This design was run with modified .lib files in place of the original ASAP7 PDK's. Gate delays, capacitances and power were changed (see the excerpt below), so these are not the results of the original ASAP7. The PDK's .lef, .gds and wire RC files are unchanged.

File: config.mk
export PLATFORM = asap7
export DESIGN_NAME = mem_access_seq
export DESIGN_NICKNAME = d
export VERILOG_FILES = /design/src/rtl/mem_access_seq.sv
export SDC_FILE = /design/constraint.sdc
export NUM_CORES = 1
export LEC_CHECK = 0
export BUFFER_PORTS_ARGS = -buffer_cell BUFx2_ASAP7_75t_R
export CAP_MARGIN = 10
export CORE_MARGIN = 2
export CORE_UTILIZATION = 48
export CORNER = WC
export CTS_CLUSTER_SIZE = 30
export DETAILED_ROUTE_END_ITERATION = 12
export GPL_TIMING_DRIVEN = 0
export MAX_ROUTING_LAYER = M5
export PLACE_DENSITY = 0.82
export REMOVE_ABC_BUFFERS = 1
export SETUP_SLACK_MARGIN = 5.0
export SYNTH_ARGS = -nofsm -noshare
export SYNTH_HDL_FRONTEND = slang
export SYNTH_SLANG_ARGS = --single-unit
export WC_NLDM_LIB_FILES = /design/modified/asap7sc7p5t_AO_RVT_SS_nldm_211120.lib /design/modified/asap7sc7p5t_INVBUF_RVT_SS_nldm_220122.lib /design/modified/asap7sc7p5t_OA_RVT_SS_nldm_211120.lib /design/modified/asap7sc7p5t_SIMPLE_RVT_SS_nldm_211120.lib /design/modified/asap7sc7p5t_SEQ_RVT_SS_nldm_220123.lib
File: constraint.sdc
# times in ps, capacitances in fF
create_clock -name clk -period 245 [get_ports clk]
set_input_delay 49 -clock clk [delete_from_list [all_inputs] [get_ports clk]]
set_output_delay 49 -clock clk [all_outputs]
set_load 1 [all_outputs]
File: src/rtl/mem_access_seq.sv
// -----------------------------------------------------------------------------
// mem_access_seq
//
// Memory access sequencer for the Simple RISC Machine. It sits directly in
// front of the RAM controller. It accepts fetch, load and store requests from
// the CPU control path and issues them as mem_cmd / mem_addr / write_data. It
// waits out the RAM's one-cycle synchronous read and then captures read_data
// into the load-data register (rsp_data) and, for fetches, the instruction
// register. It also owns the program counter.
//
// Ports
//   clk, reset             rising-edge clock; asynchronous active-high reset
//   req_valid/req_ready    request handshake; a request is accepted only in IDLE
//   req_type               00 fetch, 01 load, 10 store, 11 reserved (error)
//   req_addr, req_wdata    load/store address and store data
//   pc_load, pc_next       PC overwrite (branch/jump), honoured only in IDLE
//   pc, ir                 program counter and instruction register
//   mem_cmd                00 MNONE, 01 MREAD, 10 MWRITE
//   mem_addr, write_data   address and store data presented to the controller
//   read_data              controller read data, valid during the 2nd MREAD cycle
//   rsp_valid, rsp_err     one-cycle completion pulse; err marks a reserved type
//   rsp_data               last data returned by a fetch or load
// -----------------------------------------------------------------------------
module mem_access_seq #(
    parameter int unsigned       ADDR_W   = 9,
    parameter int unsigned       DATA_W   = 16,
    parameter logic [ADDR_W-1:0] RESET_PC = '0
) (
    input  logic              clk,
    input  logic              reset,
    input  logic              req_valid,
    input  logic [1:0]        req_type,
    input  logic [ADDR_W-1:0] req_addr,
    input  logic [DATA_W-1:0] req_wdata,
    output logic              req_ready,
    input  logic              pc_load,
    input  logic [ADDR_W-1:0] pc_next,
    output logic [ADDR_W-1:0] pc,
    output logic [1:0]        mem_cmd,
    output logic [ADDR_W-1:0] mem_addr,
    output logic [DATA_W-1:0] write_data,
    input  logic [DATA_W-1:0] read_data,
    output logic              rsp_valid,
    output logic [DATA_W-1:0] rsp_data,
    output logic              rsp_err,
    output logic [DATA_W-1:0] ir
);

    typedef enum logic [2:0] {
        IDLE,
        RD_ADDR,
        RD_DATA,
        WR,
        DONE
    } state_e;

    typedef enum logic [1:0] {
        REQ_FETCH = 2'b00,
        REQ_LOAD  = 2'b01,
        REQ_STORE = 2'b10,
        REQ_RSVD  = 2'b11
    } req_type_e;

    localparam logic [1:0] MNONE  = 2'b00;
    localparam logic [1:0] MREAD  = 2'b01;
    localparam logic [1:0] MWRITE = 2'b10;

    state_e            state_q, state_d;
    req_type_e         type_q, type_d;
    logic [ADDR_W-1:0] addr_q, addr_d;
    logic [DATA_W-1:0] wdata_q, wdata_d;
    logic [ADDR_W-1:0] pc_q, pc_d;
    logic [DATA_W-1:0] ir_q, ir_d;
    logic [DATA_W-1:0] rsp_data_q, rsp_data_d;

    // Next-state and output decode.
    always_comb begin
        // NOTE: every signal written here gets a default first, so no path
        // through the case statement can leave one unassigned and infer a latch.
        state_d    = state_q;
        type_d     = type_q;
        addr_d     = addr_q;
        wdata_d    = wdata_q;
        pc_d       = pc_q;
        ir_d       = ir_q;
        rsp_data_d = rsp_data_q;
        mem_cmd    = MNONE;
        rsp_valid  = 1'b0;
        rsp_err    = 1'b0;

        unique case (state_q)
            IDLE: begin
                if (pc_load) begin
                    pc_d = pc_next;
                end
                if (req_valid) begin
                    type_d  = req_type_e'(req_type);
                    wdata_d = req_wdata;
                    // A fetch issued together with a branch must go to the
                    // branch target, not the stale PC.
                    if (req_type_e'(req_type) == REQ_FETCH) begin
                        addr_d = pc_load ? pc_next : pc_q;
                    end else begin
                        addr_d = req_addr;
                    end
                    unique case (req_type_e'(req_type))
                        REQ_FETCH, REQ_LOAD: state_d = RD_ADDR;
                        REQ_STORE:           state_d = WR;
                        default:             state_d = DONE;
                    endcase
                end
            end
            // The RAM read is synchronous: the first MREAD cycle presents the
            // address, the second one has read_data valid for capture.
            RD_ADDR: begin
                mem_cmd = MREAD;
                state_d = RD_DATA;
            end
            RD_DATA: begin
                mem_cmd    = MREAD;
                state_d    = DONE;
                rsp_data_d = read_data;
                if (type_q == REQ_FETCH) begin
                    ir_d = read_data;
                    pc_d = addr_q + ADDR_W'(1);
                end
            end
            WR: begin
                mem_cmd = MWRITE;
                state_d = DONE;
            end
            DONE: begin
                rsp_valid = 1'b1;
                rsp_err   = (type_q == REQ_RSVD);
                state_d   = IDLE;
            end
            default: begin
                state_d = IDLE;
            end
        endcase
    end

    // State and datapath registers. Reset drops the state to IDLE at once, so
    // mem_cmd (decoded from state) falls to MNONE without waiting for a clock
    // and an interrupted store never reaches the RAM.
    always_ff @(posedge clk or posedge reset) begin
        if (reset) begin
            state_q    <= IDLE;
            type_q     <= REQ_FETCH;
            addr_q     <= '0;
            wdata_q    <= '0;
            pc_q       <= RESET_PC;
            ir_q       <= '0;
            rsp_data_q <= '0;
        end else begin
            // NOTE: sequential state uses non-blocking assignments so every
            // register samples its _d value from before this clock edge.
            state_q    <= state_d;
            type_q     <= type_d;
            addr_q     <= addr_d;
            wdata_q    <= wdata_d;
            pc_q       <= pc_d;
            ir_q       <= ir_d;
            rsp_data_q <= rsp_data_d;
        end
    end

    assign req_ready  = (state_q == IDLE);
    assign mem_addr   = addr_q;
    assign write_data = wdata_q;
    assign pc         = pc_q;
    assign ir         = ir_q;
    assign rsp_data   = rsp_data_q;

endmodule

File: asap7_excerpts/config.mk
# Excerpt of asap7/config.mk
# The design's config.mk overrides what is set with ?=.
export DONT_USE_CELLS          = *x1p*_ASAP7* *xp*_ASAP7*
export DONT_USE_CELLS          += SDF* ICG*
export MIN_ROUTING_LAYER       ?= M2
export MIN_CLK_ROUTING_LAYER   ?= M4
export MAX_ROUTING_LAYER       ?= M7
File: asap7_excerpts/tech.lef
# Excerpt of asap7/lef/asap7_tech_1x_201209.lef
LAYER M2
  TYPE ROUTING ;
  DIRECTION HORIZONTAL ;
  WIDTH 0.018 ;
  PITCH 0.045 0.036 ;
END M2
LAYER M3
  TYPE ROUTING ;
  DIRECTION VERTICAL ;
  PITCH 0.036 ;
  WIDTH 0.018 ;
END M3
LAYER M4
  TYPE ROUTING ;
  DIRECTION HORIZONTAL ;
  PITCH 0.048 ;
  WIDTH 0.024 ;
END M4
LAYER M5
  TYPE ROUTING ;
  DIRECTION VERTICAL ;
  PITCH 0.048 ;
  WIDTH 0.024 ;
END M5
LAYER M6
  TYPE ROUTING ;
  DIRECTION HORIZONTAL ;
  PITCH 0.064 ;
  WIDTH 0.032 ;
END M6
LAYER M7
  TYPE ROUTING ;
  DIRECTION VERTICAL ;
  PITCH 0.064 ;
  WIDTH 0.032 ;
  TYPE ROUTING ;
  DIRECTION VERTICAL ;
END M7
# Excerpt of asap7/lef/asap7sc7p5t_28_R_1x_220121a.lef
SITE asap7sc7p5t
  CLASS CORE ;
  SIZE 0.054 BY 0.270 ;
END asap7sc7p5t
File: asap7_excerpts/setRC.tcl
# Excerpt of asap7/setRC.tcl
# kohm/um and fF/um, for estimates until the routed wires are extracted.
set_layer_rc -layer M2 -resistance 4.62311E-02 -capacitance 1.84542E-01
set_layer_rc -layer M3 -resistance 3.63251E-02 -capacitance 1.53955E-01
set_layer_rc -layer M4 -resistance 2.03083E-02 -capacitance 1.89434E-01
set_layer_rc -layer M5 -resistance 1.93005E-02 -capacitance 1.71593E-01
set_layer_rc -layer M6 -resistance 1.18619E-02 -capacitance 1.76146E-01
set_layer_rc -layer M7 -resistance 1.25311E-02 -capacitance 1.47030E-01
set_wire_rc -signal -resistance 3.23151E-02 -capacitance 1.73323E-01
set_wire_rc -clock -resistance 5.13971E-02 -capacitance 1.44549E-01
File: asap7_excerpts/modified/cells.lib
/* Modified .lib (not the original ASAP7 values) */
/* Excerpt of the modified library that the flow read. It holds, for a selection of cell families,
   the type with the most instances after synthesis of run 1. Some cells of the worst setup path
   after synthesis of run 1 are included. Delay tables are given for some arcs of that path, cut to
   the rows and columns near its slews and loads. Where several tables fit an arc's edges, the
   slowest sets its delay; tables that set no delay on this path are left out. The other tables are
   samples, cut to their first index points. Units and nominal conditions, the same in each file,
   are given once. Other cells, attributes and tables are omitted. */
/* /design/modified/asap7sc7p5t_AO_RVT_SS_nldm_211120.lib (modified) */
library (asap7sc7p5t_AO_RVT_SS_nldm_211120) {
  delay_model : table_lookup;
  capacitive_load_unit (1,ff);
  leakage_power_unit : "1pW";
  time_unit : "1ps";
  voltage_unit : "1V";
  nom_voltage : 0.63;
  lu_table_template (delay_template_7x7_x1) {
    variable_1 : input_net_transition;
    variable_2 : total_output_net_capacitance;
  }
  cell (AO21x1_ASAP7_75t_R) {
    area : 0.08748;
    leakage_power () {
      value : 4260.17;
    }
    pin (Y) {
      direction : output;
      function : "(A1 * A2) + (B)";
      max_capacitance : 46.08;
      timing () {
        related_pin : "A1";
        timing_sense : positive_unate;
        timing_type : combinational;
        cell_rise (delay_template_7x7_x1) {
          index_1 ("5, 10");
          index_2 ("0.72, 1.44");
          values ( \
            "21.3414, 25.8828", \
            "22.4336, 26.9776" \
          );
        }
      }
    }
    pin (A1) {
      direction : input;
      capacitance : 0.365299;
    }
    pin (A2) {
      direction : input;
      capacitance : 0.375059;
    }
    pin (B) {
      direction : input;
      capacitance : 0.37569;
    }
  }
}
/* /design/modified/asap7sc7p5t_INVBUF_RVT_SS_nldm_220122.lib (modified) */
library (asap7sc7p5t_INVBUF_RVT_SS_nldm_211120) {
  lu_table_template (delay_template_7x7_x1) {
    variable_1 : input_net_transition;
    variable_2 : total_output_net_capacitance;
  }
  cell (BUFx2_ASAP7_75t_R) {
    area : 0.0729;
    leakage_power () {
      value : 4450.72;
    }
    pin (Y) {
      direction : output;
      function : "A";
      max_capacitance : 92.16;
    }
    pin (A) {
      direction : input;
      capacitance : 0.36468;
    }
  }
  cell (BUFx6f_ASAP7_75t_R) {
    area : 0.1458;
    pin (Y) {
      direction : output;
      function : "A";
      max_capacitance : 184.32;
      timing () {
        related_pin : "A";
        timing_sense : positive_unate;
        timing_type : combinational;
        cell_fall (delay_template_7x7_x1) {
          index_1 ("10, 20, 40");
          index_2 ("2.88, 5.76, 11.52");
          values ( \
            "23.5523, 26.6381, 31.8309", \
            "26.7916, 29.939, 35.1894", \
            "33.1906, 36.3595, 41.5823" \
          );
        }
      }
    }
    pin (A) {
      direction : input;
      capacitance : 0.805853;
    }
  }
  cell (INVx1_ASAP7_75t_R) {
    area : 0.04374;
    leakage_power () {
      value : 2043.69;
    }
    pin (Y) {
      direction : output;
      function : "!A";
      max_capacitance : 46.08;
      timing () {
        related_pin : "A";
        timing_sense : negative_unate;
        timing_type : combinational;
        cell_rise (delay_template_7x7_x1) {
          index_1 ("5, 10, 20");
          index_2 ("0.72, 1.44");
          values ( \
            "7.7501, 11.4062", \
            "9.13029, 12.8116", \
            "11.8638, 15.6225" \
          );
        }
      }
    }
    pin (A) {
      direction : input;
      capacitance : 0.572978;
    }
  }
}
/* /design/modified/asap7sc7p5t_OA_RVT_SS_nldm_211120.lib (modified) */
library (asap7sc7p5t_OA_RVT_SS_nldm_211120) {
  lu_table_template (delay_template_7x7_x1) {
    variable_1 : input_net_transition;
    variable_2 : total_output_net_capacitance;
  }
  power_lut_template (power_template_7x7_x1) {
    variable_1 : input_transition_time;
    variable_2 : total_output_net_capacitance;
  }
  cell (OA211x2_ASAP7_75t_R) {
    area : 0.11664;
    pin (Y) {
      direction : output;
      function : "(A1 * B * C) + (A2 * B * C)";
      max_capacitance : 92.16;
      timing () {
        related_pin : "A2";
        timing_sense : positive_unate;
        timing_type : combinational;
        cell_fall (delay_template_7x7_x1) {
          index_1 ("5, 10, 20");
          index_2 ("1.44, 2.88, 5.76");
          values ( \
            "47.6927, 53.6915, 63.219", \
            "49.0064, 54.9998, 64.4806", \
            "51.4037, 57.3829, 66.9068" \
          );
        }
      }
    }
    pin (A1) {
      direction : input;
      capacitance : 0.443468;
    }
    pin (A2) {
      direction : input;
      capacitance : 0.471775;
    }
    pin (B) {
      direction : input;
      capacitance : 0.357643;
    }
    pin (C) {
      direction : input;
      capacitance : 0.367653;
    }
  }
  cell (OA21x2_ASAP7_75t_R) {
    area : 0.10206;
    leakage_power () {
      value : 6463.81;
    }
    pin (Y) {
      direction : output;
      function : "(A1 * B) + (A2 * B)";
      max_capacitance : 92.16;
      internal_power () {
        related_pin : "B";
        when : "(!A1 * A2)";
        rise_power (power_template_7x7_x1) {
          index_1 ("5, 10");
          index_2 ("1.44, 2.88");
          values ( \
            "0.0702035, 0.0732875", \
            "0.0692213, 0.0721966" \
          );
        }
      }
    }
    pin (A1) {
      direction : input;
      capacitance : 0.502745;
    }
    pin (A2) {
      direction : input;
      capacitance : 0.532066;
    }
    pin (B) {
      direction : input;
      capacitance : 0.520976;
    }
  }
}
/* /design/modified/asap7sc7p5t_SIMPLE_RVT_SS_nldm_211120.lib (modified) */
library (asap7sc7p5t_SIMPLE_RVT_SS_nldm_211120) {
  lu_table_template (delay_template_7x7_x1) {
    variable_1 : input_net_transition;
    variable_2 : total_output_net_capacitance;
  }
  power_lut_template (power_template_7x7_x1) {
    variable_1 : input_transition_time;
    variable_2 : total_output_net_capacitance;
  }
  cell (AND3x1_ASAP7_75t_R) {
    area : 0.08748;
    leakage_power () {
      value : 3437.78;
    }
    pin (Y) {
      direction : output;
      function : "(A * B * C)";
      max_capacitance : 46.08;
      timing () {
        related_pin : "A";
        timing_sense : positive_unate;
        timing_type : combinational;
        cell_rise (delay_template_7x7_x1) {
          index_1 ("5, 10");
          index_2 ("0.72, 1.44, 2.88");
          values ( \
            "21.6832, 25.6277, 32.4708", \
            "22.5017, 26.4229, 33.2856" \
          );
        }
      }
    }
    pin (A) {
      direction : input;
      capacitance : 0.543181;
    }
    pin (B) {
      direction : input;
      capacitance : 0.506022;
    }
    pin (C) {
      direction : input;
      capacitance : 0.50524;
    }
  }
  cell (NAND2x1_ASAP7_75t_R) {
    area : 0.08748;
    leakage_power () {
      value : 2580.35;
    }
    pin (Y) {
      direction : output;
      function : "(!A) + (!B)";
      max_capacitance : 46.08;
      timing () {
        related_pin : "A";
        timing_sense : negative_unate;
        timing_type : combinational;
        cell_rise (delay_template_7x7_x1) {
          index_1 ("5, 10, 20");
          index_2 ("0.72, 1.44");
          values ( \
            "15.0962, 19.883", \
            "16.7544, 21.5823", \
            "20.3222, 25.1208" \
          );
        }
      }
    }
    pin (A) {
      direction : input;
      capacitance : 0.952646;
    }
    pin (B) {
      direction : input;
      capacitance : 0.952177;
    }
  }
  cell (NOR2x1_ASAP7_75t_R) {
    area : 0.08748;
    leakage_power () {
      value : 1961.17;
    }
    pin (Y) {
      direction : output;
      function : "(!A * !B)";
      max_capacitance : 46.08;
      timing () {
        related_pin : "A";
        timing_sense : negative_unate;
        timing_type : combinational;
        cell_rise (delay_template_7x7_x1) {
          index_1 ("5, 10, 20");
          index_2 ("0.72, 1.44, 2.88");
          values ( \
            "12.6897, 16.9213, 25.2921", \
            "14.1749, 18.4379, 26.8431", \
            "16.746, 21.0408, 29.4972" \
          );
        }
      }
    }
    pin (A) {
      direction : input;
      capacitance : 0.874391;
    }
    pin (B) {
      direction : input;
      capacitance : 0.888758;
    }
  }
  cell (OR2x2_ASAP7_75t_R) {
    area : 0.08748;
    leakage_power () {
      value : 3168.51;
    }
    pin (Y) {
      direction : output;
      function : "(A) + (B)";
      max_capacitance : 92.16;
      internal_power () {
        related_pin : "B";
        rise_power (power_template_7x7_x1) {
          index_1 ("5, 10, 20");
          index_2 ("1.44, 2.88, 5.76");
          values ( \
            "0.0896696, 0.0937952, 0.0973421", \
            "0.0884961, 0.092402, 0.096197", \
            "0.0856515, 0.0892386, 0.0929135" \
          );
        }
      }
    }
    pin (A) {
      direction : input;
      capacitance : 0.340584;
    }
    pin (B) {
      direction : input;
      capacitance : 0.350511;
    }
  }
  cell (OR4x1_ASAP7_75t_R) {
    area : 0.10206;
    pin (Y) {
      direction : output;
      function : "(A) + (B) + (C) + (D)";
      max_capacitance : 46.08;
      timing () {
        related_pin : "D";
        timing_sense : positive_unate;
        timing_type : combinational;
        cell_fall (delay_template_7x7_x1) {
          index_1 ("20, 40");
          index_2 ("0.72, 1.44");
          values ( \
            "38.8083, 42.9149", \
            "40.8797, 44.9911" \
          );
        }
      }
    }
    pin (A) {
      direction : input;
      capacitance : 0.398871;
    }
    pin (B) {
      direction : input;
      capacitance : 0.367114;
    }
    pin (C) {
      direction : input;
      capacitance : 0.364214;
    }
    pin (D) {
      direction : input;
      capacitance : 0.377961;
    }
  }
  cell (TIEHIx1_ASAP7_75t_R) {
    area : 0.04374;
    leakage_power () {
      value : 2.47146;
    }
    pin (H) {
      direction : output;
      function : "1";
    }
  }
  cell (XNOR2x1_ASAP7_75t_R) {
    area : 0.17496;
    pin (Y) {
      direction : output;
      function : "(A * B) + (!A * !B)";
      max_capacitance : 46.08;
      timing () {
        related_pin : "B";
        timing_sense : positive_unate;
        timing_type : combinational;
        when : "A";
        cell_fall (delay_template_7x7_x1) {
          index_1 ("10, 20");
          index_2 ("0.72, 1.44");
          values ( \
            "16.7066, 18.998", \
            "18.9154, 21.2093" \
          );
        }
      }
    }
    pin (A) {
      direction : input;
      capacitance : 1.36524;
    }
    pin (B) {
      direction : input;
      capacitance : 1.37388;
    }
  }
  cell (XNOR2x2_ASAP7_75t_R) {
    area : 0.16038;
    leakage_power () {
      value : 5543.13;
    }
    pin (Y) {
      direction : output;
      function : "(A * B) + (!A * !B)";
      max_capacitance : 92.16;
    }
    pin (A) {
      direction : input;
      capacitance : 0.884147;
    }
    pin (B) {
      direction : input;
      capacitance : 0.841615;
    }
  }
}
/* /design/modified/asap7sc7p5t_SEQ_RVT_SS_nldm_220123.lib (modified) */
library (asap7sc7p5t_SEQ_RVT_SS_nldm_220123) {
  lu_table_template (delay_template_7x7) {
    variable_1 : input_net_transition;
    variable_2 : total_output_net_capacitance;
  }
  power_lut_template (passive_power_template_7x1) {
    variable_1 : input_transition_time;
  }
  cell (DFFASRHQNx1_ASAP7_75t_R) {
    area : 0.37908;
    leakage_power () {
      value : 8209;
    }
    pin (QN) {
      direction : output;
      function : "IQN";
      max_capacitance : 46.08;
      timing () {
        related_pin : "CLK";
        timing_sense : non_unate;
        timing_type : rising_edge;
        cell_fall (delay_template_7x7) {
          index_1 ("5, 10, 20");
          index_2 ("0.72, 1.44, 2.88");
          values ( \
            "61.8659, 69.0678, 79.9984", \
            "63.2766, 70.4947, 81.4275", \
            "66.1268, 73.3269, 84.2634" \
          );
        }
      }
    }
    pin (CLK) {
      direction : input;
      capacitance : 0.299448;
      internal_power () {
        when : "(!D * !RESETN * !SETN * !QN)";
        rise_power (passive_power_template_7x1) {
          index_1 ("5, 10");
          values ( \
            "0.116747, 0.115883" \
          );
        }
      }
    }
    pin (D) {
      direction : input;
      capacitance : 0.36419;
    }
    pin (RESETN) {
      direction : input;
      capacitance : 0.485777;
    }
    pin (SETN) {
      direction : input;
      capacitance : 0.708223;
    }
    ff (IQN,IQNN) {
      clear : "!SETN";
      clocked_on : "CLK";
      next_state : "!D";
      preset : "!RESETN";
    }
  }
}
The following results are with the modified .lib, not the original.
# Use of the excerpt's cells after synthesis of run 1

Cells by type:

| library cell     | number | area (um2) |
|---|---|---|
| DFFASRHQNx1      | 71     | 26.915 |
| INVx1            | 71     | 3.106 |
| OA21x2           | 57     | 5.817 |
| OR2x2            | 40     | 3.499 |
| AO21x1           | 19     | 1.662 |
| NAND2x1          | 14     | 1.225 |
| BUFx2            | 14     | 1.021 |
| OA211x2          | 13     | 1.516 |
| NOR2x1           | 8      | 0.700 |
| AND3x1           | 7      | 0.612 |
| XNOR2x2          | 3      | 0.481 |
| BUFx6f           | 3      | 0.437 |
| XNOR2x1          | 1      | 0.175 |
| OR4x1            | 1      | 0.102 |
| TIEHIx1          | 1      | 0.044 |
| other types (19) | 64     | 6.794 |
| all cells        | 387    | 54.106 |

# Slew, load and delay along the worst setup path after synthesis of run 1

OpenSTA, ideal clock, no wires.

Path type: reg2reg
Launch clock arrival: 0.0 ps

Arc by arc:

| library cell | arc     | edge in and out | input transition (ps) | fanout | load (fF) | cell delay (ps) |
|---|---|---|---|---|---|---|
| DFFASRHQNx1  | CLK->QN | rise->fall      | 0.0                   | 1      | 0.80      | 61.3 |
| BUFx6f       | A->Y    | fall->fall      | 27.9                  | 6      | 3.35      | 29.8 |
| OR5x1        | B->Y    | fall->fall      | 12.4                  | 4      | 2.36      | 51.3 |
| OR4x1        | D->Y    | fall->fall      | 28.4                  | 1      | 1.37      | 43.4 |
| XNOR2x1      | B->Y    | fall->fall      | 19.2                  | 1      | 0.47      | 18.0 |
| OA211x2      | A2->Y   | fall->fall      | 9.4                   | 1      | 0.80      | 46.2 |
| BUFx6f       | A->Y    | fall->fall      | 20.8                  | 1      | 0.36      | 24.3 |

Data arrival time: 274.3 ps
Data required time: 237.1 ps
Path slack: -37.3 ps

The following results are with the modified .lib, not the original.
==> impl_metrics.yaml, run 1 <==
critical_path:
  cp_common_cell: "AND3x1"
  slowest_delay_ps: 92
  cp-end-kind: "output port"
  required_ps: 196
  critPathKind: "flop to output port"
  worst-path-buf-inv: 2
  slowest_stage: "DFFASRHQNx1"
  critPathMaxFanout: 5
  cp_cell_sequence: "INVx1 > AND3x1 > AND3x1 > BUFx3"
  arrival_ps: 260
  critPathLaunchType: "flop"
  crit_family: "flip-flops"
yosys:
  synth-seq-cells: 71
  synth_cell_types: 34
  synthArstFlopShare: 1.00
  seq_area_frac_synth: 0.497
  synthFlopType: "DFFASRHQNx1"
  syn_avg_cell_area_um2: 0.140
  ys_warn_count: 1
  syn_inst: 387
  syn-cell-area_um2: 54.1
power_and_ir_drop:
  net-switching-power_mw: 0.486
  switching_share: 0.419
  p_total_mw: 1.16
  vdd_drop_max_uv: 6710
  combPwrFrac: 0.616
  seq_power_share: 0.278
  leakage_nw: 1960
  power_density_nw_per_um2: 14900
  pwr-share-clk: 0.105
  internal-power_mw: 0.672
final_layout:
  fin_nets: 682
  multi_input_area_um2: 22.4
  finish.utilization: 0.722
  stdcell_count: 707
  syn2layout_area_growth_pct: 44.1
  final_cell_mix: "73 x BUFx2, 72 x INVx1, 71 x DFFASRHQNx1, 71 x TIEHIx1, 67 x BUFx3"
  mostFrequentLayoutCell: "BUFx2"
  nFillCells: 536
  diodes: 0
  final_layout_size_suffix_gt1_frac: 0.532
  seq_area_um2: 26.9
  design_area_um2: 78.0
global_routing:
  grt_max_degree: 30
  grt_usage: 0.103
  grt_overflow: 0
  grt_pass1_vias: 4045
  grt_pass1_wl_um: 2110
clock_tree:
  ctsRootBufferMaster: "BUFx2"
  clk_latency_ps: 80
  cts_max_path_buffers: 2
  cts_sinks: 71
  clk_pin_slew_ps: 41
  cts_tree: "built"
  htreeDepth: 3
  cts_made_buffers: 9
drt:
  vias: 4428
  drt-pass1-iter-count: 3
  top_layer_used: "M5"
  wl_m3_um: 677
  route.detailed.wl_per_inst_um: 2.11
  wirelength_m2_um: 508
  via_per_inst: 6.26
  post-route-drc-count: 0
  ant_nets: 0
  drt_wl_total_um: 1490
  dr_wl_m4_um: 241
  drtIter0Drc: 120
outcome:
  violations: "negative setup slack"
  status: "finished with violations"
timing:
  setup_ws_ps: -63.8
  tightestPinTransition_ps: 114
  tns_ps: -1992
  period_needed_ps: 309
  hold_viol_final: 0
  rsz0062_at_grt: "true"
  relSlewSlack: 0.642
  hold_slack_ps: 7.17
  fmax_ghz: 3.24
  fin_skew_ps: 7.65
  slew_viol_final: 0
  period_share: 1.26
  finalSetupViolations: 87
min_path:
  hold_path.class: "input port to asynchronous set/reset pin"
placed_design:
  place_inst: 629
  dp_slack_ps: -156
  io_buffers: 126
  hpwl_um: 1010
  place_area_um2: 66.2
  routabilityCongestion: 0.613
floorplan:
  ios: 127
  die_h_um: 14.6
  die_w_um: 14.6
  initial_core_util: 0.501
  fp-row-count: 38
  core_um2: 108
  fp.dieArea_um2: 214
job:
  cap_violations: 0
## worst register-to-register path: stages (launching register included)
cell and delay (ps):
DFFASRHQNx1 72, BUFx6f 33, INVx2 25, BUFx6f 32
NAND2x2 26, NOR2x2 39, OA21x2 43
## power groups by stage
| stage | logic [mW] | registers, mW | clock network [mW] |
|---|---|---|---|
| finish | 0.715 | 0.323 | 0.122 |
| global route | 0.762 | 0.331 | 0.130 |
| CTS | 0.625 | 0.326 | 0.122 |
| detailed placement | 0.490 | 0.343 | 0 |
| global placement | 0.482 | 0.341 | 0 |
| floorplan | 0.324 | 0.331 | 0 |
## flip-flops by register name, indices dropped and copies added (netlist names)
name        cells
ir             16
rsp_data       16
write_data     16
mem_addr        9
pc              9
state_q         3
type_q          2
## synth_stat cells, types with 5 or more instances
library cell / number / area (um2)
AND3x1: 7 / 0.612
NOR2x1: 8 / 0.700
NAND2x1: 14 / 1.22
OA211x2: 13 / 1.52
OR2x2: 40 / 3.50
INVx1: 71 / 3.11
BUFx3: 10 / 0.875
BUFx2: 14 / 1.02
AO21x1: 19 / 1.66
DFFASRHQNx1: 71 / 26.9
OA21x2: 57 / 5.82
AOI21x1: 5 / 0.583
OR3x1: 22 / 1.92
## worst paths after layout
kind                       slack (ps)  cells past startpoint          from            end
setup / recovery                  -64                      4    state_q[2]        rsp_err
hold / removal                      7                      3         reset  write_data[6]
setup reg to reg                  -46                      6    state_q[1]          ir[9]
hold reg to reg                    65                      1   mem_addr[4]    mem_addr[4]
max in group asynchronous         122                      5         reset          ir[2]
min in group clk                   10                      3  req_wdata[6]  write_data[6]
## kinds of logic after synthesis
| family | share of synthesized area |
|---|---|
| flops | 0.497 |
| xor+xnor | 0.0181 |
| other cells | 0.000808 |
| buf+inv | 0.118 |
| simple gates | 0.172 |
| compound gates | 0.194 |
## layout make-up
type,instances,share of cell area
timing repair buffer,181,0.235
inverter,73,0.0426
sequential,71,0.345
clock inverter,2,0.00112
tap,76,0.0284
multi-input combinational,219,0.288
clock buffer,14,0.0198
tie,71,0.0398
## metal layers
layer,global-route usage,vias to the layer above
M1,-,1633
M2,0.161,2389
M3,0.148,349
M4,0.0507,57
M5,0.0294,0
M6,-,0
M7,-,-
## timing repair
item                                    CTS  global route
endpoints found under the hold margin    17             2
cloned                                    3             7
gates resized for setup                  84             4
setup buffers                            24            24
hold buffers                              3             2
pin swaps                                14            32
endpoints found under the setup margin  142           140
Note: power is estimated with default switching activity, not from simulation.
==> inputs of run 2 (changes only) <==
PLACE_DENSITY = default   (was 0.82)
PLACE_DENSITY_LB_ADDON = 0.12   (was default)
The following results are with the modified .lib, not the original.
==> run 2 against run 1 <==
Against the previous run:
- global-route usage fell by 0.22 points
- register-to-register slack worse by 5 ps
- power decreased by 3.4%
- worst setup slack gained 0.62 ps
- combinational power fell by 2%
- the run still ends with negative setup slack unresolved
- final cell count shrank 1.3%
- hold slack gained 1.1 ps
- critical path type unchanged
- largest power group unchanged
==> impl_metrics.yaml, run 2 (same netlist as run 1, synthesis figures left out) <==
placed_design:
  hpwl_um: 962
  io_buffers: 126
  routabilityCongestion: 0.602
  place_inst: 629
  dp_slack_ps: -159
  place_area_um2: 66.2
power_and_ir_drop:
  internal-power_mw: 0.646
  p_total_mw: 1.12
  net-switching-power_mw: 0.472
  switching_share: 0.422
  power_density_nw_per_um2: 14600
  seq_power_share: 0.286
  vdd_drop_max_uv: 6140
  pwr-share-clk: 0.086
  combPwrFrac: 0.628
  leakage_nw: 1890
floorplan:
  die_w_um: 14.6
  fp-row-count: 38
  initial_core_util: 0.501
  fp.dieArea_um2: 214
  die_h_um: 14.6
  core_um2: 108
  ios: 127
clock_tree:
  htreeDepth: 3
  clk_latency_ps: 78
  cts_max_path_buffers: 2
  ctsRootBufferMaster: "BUFx2"
  cts_made_buffers: 9
  cts_tree: "built"
  cts_sinks: 71
  clk_pin_slew_ps: 36
final_layout:
  nFillCells: 571
  syn2layout_area_growth_pct: 41.8
  stdcell_count: 698
  final_layout_size_suffix_gt1_frac: 0.526
  diodes: 0
  finish.utilization: 0.710
  design_area_um2: 76.7
  final_cell_mix: "71 x INVx1, 71 x DFFASRHQNx1, 71 x TIEHIx1"
  fin_nets: 675
global_routing:
  grt_overflow: 0
  grt_pass1_vias: 3903
  grt_pass1_wl_um: 2070
  grt_usage: 0.100
  grt_max_degree: 36
drt:
  route.detailed.wl_per_inst_um: 2.06
  ant_nets: 0
  via_per_inst: 6.24
  vias: 4353
  drt-pass1-iter-count: 3
  drt_wl_total_um: 1440
  post-route-drc-count: 0
  drtIter0Drc: 93
timing:
  hold_slack_ps: 8.24
  slew_viol_final: 0
  setup_ws_ps: -63.2
  fin_skew_ps: 6.55
  finalSetupViolations: 87
  relSlewSlack: 0.600
  fmax_ghz: 3.24
  hold_viol_final: 0
  tightestPinTransition_ps: 128
  rsz0062_at_grt: "true"
  tns_ps: -2750
  period_share: 1.26
  period_needed_ps: 308
critical_path:
  required_ps: 196
  arrival_ps: 259
  cp-end-kind: "output port"
  worstReg2RegEnd: "pc[1]"
  slowest_stage: "DFFASRHQNx1"
  critPathMaxFanout: 6
  reg2regPathDepth: 7
  cp_common_cell: "AND3x1"
  cp_cell_sequence: "BUFx6f > INVx2 > AND3x1 > AND3x1 > BUFx3"
  slowest_delay_ps: 72
  critPathKind: "flop to output port"
  critPathLaunchType: "flop"
  reg2reg_from: "state_q[0]"
  r2r_slack_ps: -51
outcome:
  violations: "negative setup slack"
  status: "finished with violations"
min_path:
  hold_path.class: "input port to asynchronous set/reset pin"
job:
  cap_violations: 0
## run 2: cell count changes in the layout (fill, tap and decap cells not counted), sizes merged
cell,previous run,this run
OR3,22,24
BUF,195,188
AND2,10,6
## run 2: worst max path at each step
stage / startpoint / end / slack (ps) / depth (start not counted)
final: state_q[2] / rsp_err / -63 / 5
after detailed placement: state_q[1] / ir[7] / -159 / 4
after global routing: state_q[2] / rsp_err / -78 / 5
after global placement: state_q[1] / ir[0] / -164 / 4
after CTS: state_q[2] / rsp_err / -69 / 5
after floorplan: state_q[1] / ir[0] / -78 / 4
## run 2: metal layers
metal | global-route usage | up-vias | wire (um)
M7 | - | - | 0
M6 | - | 0 | 0
M5 | 0.0347 | 0 | 84
M4 | 0.0381 | 62 | 192
M3 | 0.145 | 327 | 651
M2 | 0.163 | 2347 | 511
M1 | - | 1617 | -
## run 2: power groups by stage
stage	registers [mW]	logic, mW	clock network (mW)
after floorplan	0.331	0.324	0
after global placement	0.341	0.483	0
after detailed placement	0.342	0.490	0
after CTS	0.324	0.657	0.0973
after global routing	0.328	0.753	0.104
final	0.321	0.703	0.0960
## run 2: final cells by class
| type | count | area (um2) | area share |
|---|---|---|---|
| Sequential cell | 71 | 26.9 | 0.351 |
| Multi-Input combinational cell | 217 | 22.1 | 0.288 |
| Timing Repair Buffer | 176 | 18.0 | 0.234 |
| Inverter | 73 | 3.34 | 0.0435 |
| Tie cell | 71 | 3.11 | 0.0405 |
| Tap cell | 76 | 2.22 | 0.0289 |
| Clock buffer | 12 | 1.01 | 0.0131 |
| Clock inverter | 2 | 0.0875 | 0.00114 |
## run 2: timing repair
action,in CTS,in global routing
hold endpoints to repair,12,0
hold buffers,3,0
cloned,3,5
resized for setup,87,7
pin swaps,32,38
setup buffers,32,12
endpoints found under the setup margin,139,140
## run 2: worst max-delay path: cells and delay by family, from the launching register on
kind,cells,cell delay [ps]
buffers and inverters,3,61
DFF,1,72
and+or+nand+nor,2,49
==> inputs of run 3 (changes only) <==
SKIP_CTS_REPAIR_TIMING = 1   (was default)
The following results are with the modified .lib, not the original.
==> run 3 against run 2 <==
Against the previous run:
- the flow still finishes with violations (negative setup slack)
- first-iteration DRC count is 19% higher
- via count is 4.4% lower
- final cell count is 2.3% lower
- sequential power about the same
- count of clock-buffer cells in the layout unchanged
- utilization is 2.4 points lower
- power down 4.9%
- register-to-register slack got worse by 4 ps
- non-clock buffer count is 14 lower
- critical path type unchanged
- critical endpoint unchanged
- largest cell class unchanged
- highest routed layer unchanged
==> impl_metrics.yaml, run 3 (same netlist as run 1, synthesis figures left out) <==
outcome:
  status: "finished with violations"
  violations: "negative setup slack"
timing:
  relSlewSlack: 0.580
  setup_ws_ps: -62.9
  period_share: 1.26
  finalSetupViolations: 87
  slew_viol_final: 0
  fin_skew_ps: 5.94
  tightestPinTransition_ps: 134
  period_needed_ps: 308
  fmax_ghz: 3.25
  rsz0062_at_grt: "true"
  hold_viol_final: 0
final_layout:
  syn2layout_area_growth_pct: 37.0
  fin_nets: 659
  final_cell_mix: "71 x INVx1, 71 x BUFx2, 71 x DFFASRHQNx1, 71 x TIEHIx1, 68 x BUFx3"
  diodes: 0
  final_layout_size_suffix_gt1_frac: 0.513
  stdcell_count: 682
  finish.utilization: 0.686
drt:
  post-route-drc-count: 0
  route.detailed.wl_per_inst_um: 2.03
  ant_nets: 0
  drt-pass1-iter-count: 3
  drt_wl_total_um: 1380
  drtIter0Drc: 111
  via_per_inst: 6.10
  vias: 4161
placed_design:
  io_buffers: 126
  hpwl_um: 962
  routabilityCongestion: 0.602
  place_inst: 629
floorplan:
  fp-row-count: 38
  fp.dieArea_um2: 214
  die_w_um: 14.6
  initial_core_util: 0.501
  ios: 127
  die_h_um: 14.6
  core_um2: 108
critical_path:
  critPathLaunchType: "flop"
  worst-path-buf-inv: 3
  reg2regPathDepth: 7
  crit_cells: 5
  cp-end-kind: "output port"
  critPathKind: "flop to output port"
  cp_common_cell: "AND3x1"
  crit_family: "flip-flops"
  slowest_delay_ps: 72
  arrival_ps: 259
  slowest_stage: "DFFASRHQNx1"
  required_ps: 196
  critPathMaxFanout: 6
  cp_cell_sequence: "BUFx6f > INVx2 > AND3x1 > AND3x1 > BUFx3"
global_routing:
  grt_overflow: 0
  grt_pass1_vias: 3610
  grt_usage: 0.0922
  grt_max_degree: 36
  grt_pass1_wl_um: 1910
power_and_ir_drop:
  power_density_nw_per_um2: 14400
  leakage_nw: 1770
  p_total_mw: 1.07
  vdd_drop_max_uv: 5410
clock_tree:
  cts_max_path_buffers: 2
  clk_latency_ps: 77
  clk_pin_slew_ps: 36
  cts_sinks: 71
  cts_tree: "built"
  cts_made_buffers: 9
  ctsRootBufferMaster: "BUFx2"
  htreeDepth: 3
min_path:
  hold_path.class: "input port to asynchronous set/reset pin"
job:
  cap_violations: 0
run 3: where the power goes:
group / switching (mW) / total, mW / internal, mW
registers: 0.0625 / 0.323 / 0.260
clock network: 0.0652 / 0.0949 / 0.0296
logic: 0.326 / 0.647 / 0.319
run 3: final timing paths:
check,from,endpoint,slack (ps)
worst max-delay path,state_q[2],rsp_err,-63
worst min register to register,mem_addr[4],mem_addr[4],64
min in group clk,req_type[0],state_q[0],10
worst min-delay path,reset,write_data[8],8
worst max register to register,state_q[2],pc[3],-55
max in group asynchronous,reset,rsp_data[4],133
run 3: through the flow:
step                      setup WS [ps]  setup TNS (ps)  area (um2)  hold WS [ps]
after floorplan                   -78.1           -3540        54.1          42.9
after CTS                          -164           -8600        67.3         -19.5
after global placement             -164          -12385        65.5          64.9
final                             -62.9           -2605        74.1          7.64
after detailed placement           -159           -7507        66.2          65.7
after global routing              -78.0           -3580        74.1        -0.109
run 3: per-layer routing:
layer / GRT usage / vias up / wire (um)
M7: - / - / 0
M3: 0.124 / 285 / 613
M4: 0.0411 / 68 / 188
M6: - / 0 / 0
M5: 0.0343 / 0 / 77
M2: 0.152 / 2226 / 504
M1: - / 1582 / -
run 3: tightest hold or removal path, stage by stage:
cell and delay (ps):
BUFx2 21, BUFx2 25, INVx2 23
run 3: area by class of cell:
type	instances	area [um2]
clock buffer	12	1.01
clock inverter	2	0.0875
fill	597	33.9
inverter	73	3.34
multi-input combinational	215	21.7
sequential	71	26.9
tap	76	2.22
tie	71	3.11
timing repair buffer	162	15.7
